$ cat src/rtl/sym_answer_tracker.sv
// Symbol/answer tracker: counts target symbols during a level, collects the player's guess
// from debounced-free synchronised buttons, and scores |guess - count| on entry to the post period.
module sym_answer_tracker #(
  parameter int CNT_W     = 7,
  parameter int MAX_GUESS = 99
) (
  input  logic             Clk,
  input  logic             reset,
  input  logic             prelimPeriod,
  input  logic             answerPeriod,
  input  logic             postPeriod,
  input  logic             levelChng,
  input  logic             loss,
  input  logic             symValid,
  input  logic             symIsTarget,
  input  logic             btnInc,
  input  logic             btnDec,
  output logic [CNT_W-1:0] symCountDiff,
  output logic [CNT_W-1:0] guess,
  output logic [CNT_W-1:0] targetCount,
  output logic             diffValid
);

  typedef enum logic [2:0] {
    IDLE   = 3'd0,
    PRELIM = 3'd1,
    COUNT  = 3'd2,
    ANSWER = 3'd3,
    SCORE  = 3'd4,
    HOLD   = 3'd5
  } state_t;

  localparam logic [CNT_W-1:0] MAX_V = CNT_W'(MAX_GUESS);

  state_t           state, state_nxt;
  logic [CNT_W-1:0] count_nxt, guess_nxt, diff_nxt;
  logic             inc_s1, inc_s2, inc_prev;
  logic             dec_s1, dec_s2, dec_prev;
  logic             inc_edge, dec_edge;

  assign inc_edge = inc_s2 & ~inc_prev;
  assign dec_edge = dec_s2 & ~dec_prev;

  // Button synchronisers freeze with the rest of the state while the game is lost.
  always_ff @(posedge Clk or posedge reset) begin
    if (reset) begin
      inc_s1   <= 1'b0;
      inc_s2   <= 1'b0;
      inc_prev <= 1'b0;
      dec_s1   <= 1'b0;
      dec_s2   <= 1'b0;
      dec_prev <= 1'b0;
    end else if (!loss) begin
      // NOTE: non-blocking assignments make every flop sample the pre-edge value, so the
      // synchroniser chain shifts by exactly one stage per clock regardless of statement order.
      inc_s1   <= btnInc;
      inc_s2   <= inc_s1;
      inc_prev <= inc_s2;
      dec_s1   <= btnDec;
      dec_s2   <= dec_s1;
      dec_prev <= dec_s2;
    end
  end

  always_comb begin
    // NOTE: every output of this block gets a default first, so no path leaves one
    // unassigned and no latch is inferred.
    state_nxt = state;
    count_nxt = targetCount;
    guess_nxt = guess;
    diff_nxt  = symCountDiff;
    diffValid = 1'b0;

    if (loss) begin
      state_nxt = state;
    end else if (levelChng) begin
      count_nxt = '0;
      guess_nxt = '0;
      state_nxt = prelimPeriod ? PRELIM : COUNT;
    end else begin
      unique case (state)
        IDLE: if (prelimPeriod) state_nxt = PRELIM;
        PRELIM: begin
          if (!prelimPeriod && !answerPeriod && !postPeriod) state_nxt = COUNT;
        end
        COUNT: begin
          if (symValid && symIsTarget && targetCount < MAX_V) count_nxt = targetCount + 1'b1;
          if (answerPeriod)    state_nxt = ANSWER;
          else if (postPeriod) state_nxt = SCORE;
        end
        ANSWER: begin
          if (inc_edge && !dec_edge && guess < MAX_V)    guess_nxt = guess + 1'b1;
          if (dec_edge && !inc_edge && guess != '0)      guess_nxt = guess - 1'b1;
          // A falling answerPeriod with no other phase flag means the answer window closed.
          if (postPeriod || (!answerPeriod && !prelimPeriod)) state_nxt = SCORE;
        end
        SCORE: begin
          diff_nxt  = (guess >= targetCount) ? guess - targetCount : targetCount - guess;
          diffValid = 1'b1;
          state_nxt = HOLD;
        end
        HOLD: if (prelimPeriod) state_nxt = PRELIM;
        default: state_nxt = IDLE;
      endcase
    end
  end

  always_ff @(posedge Clk or posedge reset) begin
    if (reset) begin
      state        <= IDLE;
      targetCount  <= '0;
      guess        <= '0;
      symCountDiff <= '0;
    end else begin
      state        <= state_nxt;
      targetCount  <= count_nxt;
      guess        <= guess_nxt;
      symCountDiff <= diff_nxt;
    end
  end

endmodule

$ cat config.mk
export PLATFORM = ihp-sg13g2
export DESIGN_NAME = sym_answer_tracker
export DESIGN_NICKNAME = d
export VERILOG_FILES = /design/src/rtl/sym_answer_tracker.sv
export SDC_FILE = /design/constraint.sdc
export NUM_CORES = 1
export LEC_CHECK = 0
export BUFFER_PORTS_ARGS = -buffer_cell sg13g2_buf_2
export CAP_MARGIN = 20
export CORE_AREA = 20 20 110 113
export DETAILED_ROUTE_END_ITERATION = 7
export DIE_AREA = 0 0 130 133
export PLACE_DENSITY = 0.8
export SLEW_MARGIN = 20
export SYNTH_ARGS = -nofsm -noshare
export SYNTH_HDL_FRONTEND = slang
export SYNTH_SLANG_ARGS = --single-unit
$ cat constraint.sdc
create_clock -name Clk -period 1.5 [get_ports Clk]
set_input_delay 0 -clock Clk [delete_from_list [all_inputs] [get_ports Clk]]
set_output_delay 0 -clock Clk [all_outputs]
set_load 0.01 [all_outputs]
## After elaboration in Yosys (flattened, before gate mapping)

Index checks and enable logic that the tools add are counted.

| word-level totals | value |
|---|---|
| RAM bits | 0 |
| ROM bits | 0 |
| bits of input ports | 11 |
| memories kept | 0 |
| output and inout port bits | 22 |
| bits in latches | 0 |
| register bits | 30 |

| operators by class | value |
|---|---|
| div/mod/pow operators | 0 |
| shift operators | 0 |
| multiplexer cells | 19 |
| reductions and logical operators | 25 |
| equality and inequality tests | 9 |
| multiply operators | 0 |
| magnitude comparators | 3 |
| $add $sub $neg | 5 |
| bitwise operators | 6 |

Operators by type and width:

| operator | count |
|---|---|
| 7-bit 2-to-1 mux | 8 |
| 3-bit 2-to-1 mux | 6 |
| 3-bit one-hot mux with 5 select lines | 1 |
| 7-bit by 1-bit adder with 7-bit output (second input constant) | 2 |
| 7-bit less-than comparator (second input constant) | 2 |
| 7-bit subtractor | 2 |
| 3-bit AND reduction | 3 |
| 1-bit logical AND | 8 |
| 7-bit >= comparator | 1 |
| 7-bit nonzero test | 1 |
| 7-bit by 1-bit subtractor with 7-bit output (second input constant) | 1 |
| 3-bit by 2-bit == test with 1-bit output (second input constant) | 2 |
| 3-bit == test (second input constant) | 2 |
| 3-bit inequality test (second input constant) | 2 |
| 2-bit nonzero test | 3 |
| 1-bit logical NOT | 5 |
| 5-bit AND reduction | 1 |
| 4-bit inequality test (second input constant) | 1 |
| 1-bit NOT | 4 |
| 3-bit by 1-bit == test with 1-bit output (second input constant) | 1 |
| 3-bit logical NOT | 1 |
| 1-bit 2-to-1 mux | 3 |
| 3-bit by 1-bit inequality test with 1-bit output (second input constant) | 1 |
| 3-bit nonzero test | 1 |
| 4 further kinds | 5 |

## Longest topological paths before layout

Gate-level depths: netlist (run 1).

| logic depth | value |
|---|---|
| depth in word-level cells | 9 |
| mapped depth | 10 |
| gate-level depth less buffers | 9 |

## Worst setup path after synthesis (run 1)

OpenSTA, ideal clock, no wires.

| timing path | value |
|---|---|
| path kind | reg2reg |
| start point | register guess[1] |
| end point | register symCountDiff[6] |
| path slack | -0.060 ns |
| arrival | 1.441 ns |
| cell stages (with the launch flop) | 11 |
| library setup time | 0.119 ns |
| data required time | 1.381 ns |
| cells stage by stage | dfrbpq_1 -> buf_8 -> nand2b_2 -> a221oi_1 -> o21ai_1 -> a21oi_1 -> o21ai_1 -> nand2_2 -> mux2_1 -> a221oi_1 -> mux2_1 |

| between the ends | value |
|---|---|
| cells in the longest elaborated chain, start to end | 2 |

Ends and longest elaborated chain:

| what | line | text |
|---|---|---|
| start: declaration | 19 | `output logic [CNT_W-1:0] guess,` |
| start signal: assignment | 117 | `guess <= guess_nxt;` |
| 7-bit subtractor or 7-bit >= comparator (tied branches) | 98 | `diff_nxt = (guess >= targetCount) ? guess - targetCount : targetCount - guess;` |
| 7-bit 2-to-1 mux * | 98 |  |
| end signal: assignment | 118 | `symCountDiff <= diff_nxt;` |
| end: declaration | 18 | `output logic [CNT_W-1:0] symCountDiff,` |

Mark *: on every way between the ends. The rest lies on a longest branch, timed or not.
A chain may end at the register's enable or synchronous reset.

## Final worst setup path (run 1)

| timing path | value |
|---|---|
| start point | register targetCount[0] |
| end point | register symCountDiff[5] |

| between the ends | value |
|---|---|
| cells in the longest elaborated chain, start to end | 2 |

Ends and longest elaborated chain:

| what | line | text |
|---|---|---|
| start: declaration | 20 | `output logic [CNT_W-1:0] targetCount,` |
| start signal: assignment | 116 | `targetCount <= count_nxt;` |
| 7-bit subtractor or 7-bit >= comparator (tied branches) | 98 |  |
| 7-bit 2-to-1 mux * | 98 |  |

Marked as above.

==> impl_results.md, run 1 <==
* Clk_skew at 0.006373 ns
* Core Rows at 23
* Leading area contributor after synthesis: dfrbpq_1
* WP data required at 1.60 ns
* Critical-path top delay cell: o21ai_1
* Achievable frequency at 629.3 MHz
* Die span in y at 133 um
* Setup TNS at -0.3700 ns
* Final Max Slew Viols at 0
* WL Metal2 at 4.651 mm
* Final setup margin at -0.08908 ns
* Clk sink count at 30
* Top-count cell post-synth: nand2_1
* Failing checks: negative setup slack
* TritonCTS buffer count at 9
* Syn Inst Count at 308
* Register bit count reported by yosys at 30
* Chip width at 130 um
* Yosys cell types at 32
* Vias in the first global route at 2,377
* Root buf cell: buf_4
* Gr ovfl total at 0
* Synthesized area at 4148 um^2
* Routed wire per std cell at 21.26 um
* Nets at 419
* Tapcell count at 0
* Multi-input logic area at 2527 um^2
* Clock slew at reported path FFs at 0.04 ns
* Syn nets at 319
* Worst Tran Pin Value at 0.2494 ns
* Length of routed Metal4 wiring at 366 um
* Max IR drop VDD at 4773 uV
* # H-tree levels at 3
* Core Area at 7804 um^2
* Most used DFF post-synth: dfrbpq_1
* Crit-path cells: nor2b_2 -> a221oi_1 -> o21ai_1 -> a21oi_2 -> o21ai_1 -> buf_1 -> a21oi_1 -> or4_1 -> or4_1 -> nand3_1
* Setup crit end kind: register
* Syn Area/Cell at 13.47 um^2
* Worst-path maximum fanout at 4
* Router iterations before antenna repair at 4
* Top cells by area, synth: dfrbpq_1 35%, o21ai_1 7.9%, nand2_1 6.5%
* Slowest cell delay on critical path at 0.20 ns
* Min Tclk post-route at 1.589 ns
* Largest net degree at the start of global routing at 9
* Yosys top cell area share at 0.3544
* Fin crit share at 1.059
* Pins over their fanout limit at 0
* Worst-Skew Late Latency at 0.22 ns
* DP HPWL at 7.051 mm
* RSZ-0062 raised after global routing: true
* N_diodes at 0
* Initial antenna violation count at 0
* Initial DRC count at 145
* Crit Path Category: reg -> reg
* Routed WL at 8.758 mm
* Via count at 2,468
* Ys Warns at 1
* Final hold viol count at 0
* Post-synthesis sequential area ratio at 0.3544
* CP Launch Type: register
* Hold wc startpoint: prelimPeriod
* Slew margin rel. at 0.9005
* GRT Resource Usage Total at 0.07145
* P per Cell Area at 475.5 nW/um^2
* Port bufs at 32
* Area Growth Syn to Fin at 24.15%
* Crit path DAT at 1.68 ns
* Outcome: finished, violations left
* Dpl ws at -0.08205 ns
* Metal3 WL at 3.741 mm
* Global-route wire length before repair at 14.22 mm
* Starting Density at 0.5315
* Vias per cell at 5.990
* Layout cell share with drive strength beyond 1 at 0.1869
* DRC Markers at 0
* Setup-failing EPs final at 5
* Io pins at 33
* CP Buf/Inv Count at 1
* Hold Crit Class: in -> reg
* Lkg Pwr at 191.1 nW
* Bufs on Longest Clock Path at 2
* Worst R2R Start: targetCount[0]$_DFFE_PP0P_
* CP delay by family, top: compound AO/OA/AOI/OAI gates
* Sequential cell area at 1482 um^2
* Die area at 17,290 um^2
* Final Wtd Congestion at 0.5081
* MaxCap Viol Count at 0
* Synth cell count leaders: 37 x nand2_1, 36 x o21ai_1, 35 x nor2_1, 30 x dfrbpq_1, 28 x a21oi_1
* CTS tree: done
* Critical Path Source: targetCount[0]$_DFFE_PP0P_
* Fillcell total at 414
* Post-route ant nets at 0
through the flow:
step,utilization,instances,instance area [um^2],power (mW),hold WS [ns]
after floorplan,-,308,4164,1.748,0.1313
after global placement,0.6103,388,4763,1.949,0.1799
after detailed placement,0.6103,388,4763,1.967,0.1872
after CTS,0.6471,411,5049,2.445,0.02257
after global routing,0.6598,412,5149,2.575,0.01708
final,0.6598,412,5149,2.448,0.04392
final timing paths:
kind	endpoint	slack, ns	cells after the start
worst max-delay path	symCountDiff[5]$_DFFE_PP0P_	-0.09	10
worst min-delay path	state[0]$_DFFE_PP0P_	0.04	3
worst max register to register	symCountDiff[5]$_DFFE_PP0P_	-0.09	10
worst min register to register	symCountDiff[1]$_DFFE_PP0P_	0.29	2
max in group asynchronous	targetCount[1]$_DFFE_PP0P_	0.98	4
min in group asynchronous	symCountDiff[4]$_DFFE_PP0P_	0.13	2
routing by layer:
metal	up-vias	part of all wire	global-route usage
Metal1	1293	-	-
Metal2	1112	0.53	0.1894
Metal3	63	0.43	0.1075
Metal4	0	0.042	0.0008306
Metal5	-	0	0
timing repair:
action,CTS,global route
setup endpoints to repair,5,16
setup buffers,4,1
hold buffers,4,0
resized for setup,2,19
endpoints found under the hold margin,3,0
pin swaps,5,8
power by group:
group | switching, mW | internal (mW)
sequential | 0.0569 | 1.28
combinational | 0.351 | 0.311
clock | 0.198 | 0.253
total | 0.606 | 1.84
cell usage in the layout (no fill, tap or decap), drive strengths merged, types with 11 or more instances in the layout:
cell and instances:
nor2 35, a21oi 29, dfrbpq 30, nand2 38, buf 113, inv 18
mux2 14, nor2b 13, nand2b 13, nor3 11, o21ai 36
state kept, by name, indices dropped and copies added (netlist names), 3 cells and up:
signal,count
symCountDiff,7
targetCount,7
state,3
guess,7
worst register-to-register path: cells and delay by family, from the launching register on:
| kind | cells | stage delay [ns] |
|---|---|---|
| compound gates | 5 | 0.63 |
| simple gates | 4 | 0.52 |
| flops | 1 | 0.19 |
| buf+inv | 1 | 0.13 |
cells by family after synthesis:
logic type / count (synthesis) / synth area share
AO/OA/AOI/OAI: 84 / 0.2021
AND/OR/NAND/NOR: 138 / 0.2857
XOR/XNOR: 11 / 0.03850
multiplexers: 14 / 0.06125
buffers and inverters: 31 / 0.05818
flip-flops: 30 / 0.3544
layout make-up:
| type | count | area share |
|---|---|---|
| clock buffers | 13 | 0.03101 |
| inverters | 16 | 0.01762 |
| clock inverters | 2 | 0.002114 |
| flip-flops and latches | 30 | 0.2879 |
| multi-input cells | 247 | 0.4908 |
| repair buffers | 104 | 0.1705 |
No activity file was read; power rests on OpenSTA's default activity.
==> inputs of run 2 (changes only) <==
--- a/config.mk
+++ b/config.mk
@@ -10,6 +10,7 @@
 export CORE_AREA = 20 20 110 113
 export DETAILED_ROUTE_END_ITERATION = 7
 export DIE_AREA = 0 0 130 133
+export MAX_ROUTING_LAYER = Metal4
 export PLACE_DENSITY = 0.8
 export SLEW_MARGIN = 20
 export SYNTH_ARGS = -nofsm -noshare
==> run 2 against run 1 <==
Net effect:
- sequential cell count unchanged
- critical path depth unchanged
- critical path type unchanged
- clock power is essentially flat
- the run still ends with negative setup slack unresolved
- largest power group unchanged
- sequential share of layout area stayed put
- clock skew is essentially flat
- global-route usage rose by 2.9 points
- non-clock buffer count unchanged
- final area is the same
==> impl_results.md, run 2 (synthesis gave the netlist of run 1 again) <==
* Outcome: finished, violations left (unchanged)
* Failing checks: negative setup slack (unchanged)
* Tapcell count at 0 (unchanged)
* Clk sink count at 30 (unchanged)
* Area Growth Syn to Fin at 24.15% (unchanged)
* Initial antenna violation count at 0 (unchanged)
* Bufs on Longest Clock Path at 2 (unchanged)
* Gr ovfl total at 0 (unchanged)
* Setup crit end kind: register (unchanged)
* Initial DRC count at 146 (was 145)
* Worst-Skew Late Latency at 0.22 ns (about the same)
* Fin crit share at 1.067 (was 1.059)
* Final Max Slew Viols at 0 (unchanged)
* Nets at 419 (unchanged)
* N_diodes at 0 (unchanged)
* Most frequent cells in the layout: 67 x buf_1, 36 x o21ai_1, 35 x buf_2, 34 x nand2_1, 32 x nor2_1 (unchanged)
* Core Area at 7804 um^2 (unchanged)
* Chip width at 130 um (unchanged)
* Setup-failing EPs final at 5 (unchanged)
* Commonest non-fill, non-tap cell in the layout: buf_1 (unchanged)
* CP Launch Type: register (unchanged)
* Core Rows at 23 (unchanged)
* Final hold viol count at 0 (unchanged)
* Hold_ws at 0.03616 ns (was 0.04392 ns)
* Slew margin rel. at 0.9016 (was 0.9005)
* Regs by FF count: guess x7, symCountDiff x7, targetCount x7 (unchanged)
* TritonCTS buffer count at 9 (unchanged)
* Router iterations before antenna repair at 4 (unchanged)
* Min Tclk post-route at 1.600 ns (was 1.589 ns)
* Layout cell share with drive strength beyond 1 at 0.1869 (unchanged)
* Global-route wire length before repair at 14.24 mm (was 14.22 mm)
* Vias in the first global route at 2,391 (was 2,377)
* Via count at 2,502 (was 2,468)
* Clock slew at reported path FFs at 0.04 ns (about the same)
* Root buf cell: buf_4 (unchanged)
* Vias per cell at 6.073 (was 5.990)
* Final core occ at 0.6598 (unchanged)
* RSZ-0062 raised after global routing: true (unchanged)
* Routed wire per std cell at 21.35 um (was 21.26 um)
* Clk_skew at 0.006473 ns (was 0.006373 ns)
* Largest net degree at the start of global routing at 9 (unchanged)
* Post-route ant nets at 0 (unchanged)
* Hold Crit Class: in -> reg (unchanged)
* Crit path DAT at 1.70 ns (was 1.68 ns)
* Final Wtd Congestion at 0.6278 (was 0.5081)
* Starting Density at 0.5315 (unchanged)
* Achievable frequency at 625.0 MHz (was 629.3 MHz)
* GRT Resource Usage Total at 0.1002 (was 0.07145)
* DP HPWL at 7.051 mm (unchanged)
* Worst Tran Pin Value at 0.2467 ns (was 0.2494 ns)
* Io pins at 33 (unchanged)
* Max IR drop VDD at 4771 uV (was 4773 uV)
* Routed WL at 8.795 mm (was 8.758 mm)
* Die area at 17,290 um^2 (unchanged)
* P per Cell Area at 475.6 nW/um^2 (was 475.5 nW/um^2)
* WP data required at 1.60 ns (about the same)
* Port bufs at 32 (unchanged)
* CTS tree: done (unchanged)
* MaxCap Viol Count at 0 (unchanged)
* Crit Path Category: reg -> reg (unchanged)
* Die span in y at 133 um (unchanged)
* Lkg Pwr at 191.1 nW (unchanged)
* Final setup margin at -0.1001 ns (was -0.08908 ns)
* # H-tree levels at 3 (unchanged)
* DRC Markers at 0 (unchanged)
* Pins over their fanout limit at 0 (unchanged)
* Worst-path maximum fanout at 4 (unchanged)
run 2: area by class of cell:
| type | count | area [um^2] |
|---|---|---|
| repair buffers | 104 | 878.2 |
| inverters | 16 | 90.72 |
| multi-input cells | 247 | 2527 |
| clock inverters | 2 | 10.89 |
| flip-flops and latches | 30 | 1482 |
| fillers | 414 | 2654 |
| clock buffers | 13 | 159.7 |
run 2: worst max-delay path, cell delays in order, from the launching register on:
cell and delay, ns:
dfrbpq_2 0.18, nor2b_2 0.13, a221oi_1 0.13, o21ai_1 0.14, a21oi_2 0.10, o21ai_1 0.20
buf_1 0.13, a21oi_1 0.06, or4_1 0.19, or4_1 0.17, nand3_1 0.04
run 2: stage by stage:
step	cell area, um^2	cells	setup TNS (ns)	total power, mW	setup WS [ns]
5_1_grt	5149	412	-0.8780	2.576	-0.1842
4_1_cts	5049	411	-0.3123	2.445	-0.06358
2_1_floorplan	4164	308	0	1.748	0.005253
3_3_place_gp	4763	388	0	1.949	0.01375
3_5_place_dp	4763	388	-0.1830	1.967	-0.08205
6_report	5149	412	-0.3783	2.449	-0.1001
run 2: metal layers:
| metal | track usage | routed length (um) |
|---|---|---|
| Metal5 | - | 0 |
| Metal4 | 0.0008306 | 440 |
| Metal3 | 0.1079 | 3751 |
| Metal2 | 0.1888 | 4603 |
run 2: repair_timing:
item	in CTS	in global routing
gates resized for setup	2	19
endpoints found under the hold margin	3	0
endpoints found under the setup margin	5	16
setup buffers	4	1
hold buffers	4	0
pin swaps	5	8
gates cloned	0	0
run 2: path summary, 6_finish.rpt:
check	startpoint	endpoint	slack [ns]	depth (start not counted)
min in group asynchronous	reset	symCountDiff[4]$_DFFE_PP0P_	0.13	2
worst min-delay path	prelimPeriod	state[0]$_DFFE_PP0P_	0.04	3
worst min register to register	symCountDiff[1]$_DFFE_PP0P_	symCountDiff[1]$_DFFE_PP0P_	0.29	2
worst max-delay path	targetCount[0]$_DFFE_PP0P_	symCountDiff[5]$_DFFE_PP0P_	-0.10	10
worst max register to register	targetCount[0]$_DFFE_PP0P_	symCountDiff[5]$_DFFE_PP0P_	-0.10	10
max in group asynchronous	reset	state[2]$_DFFE_PP0P_	0.99	4
run 2: report_power, final:
group | internal, mW | switching, mW | total, mW
Sequential | 1.28 | 0.0566 | 1.33
Clock | 0.253 | 0.200 | 0.453
Combinational | 0.311 | 0.350 | 0.660
Total | 1.84 | 0.607 | 2.45
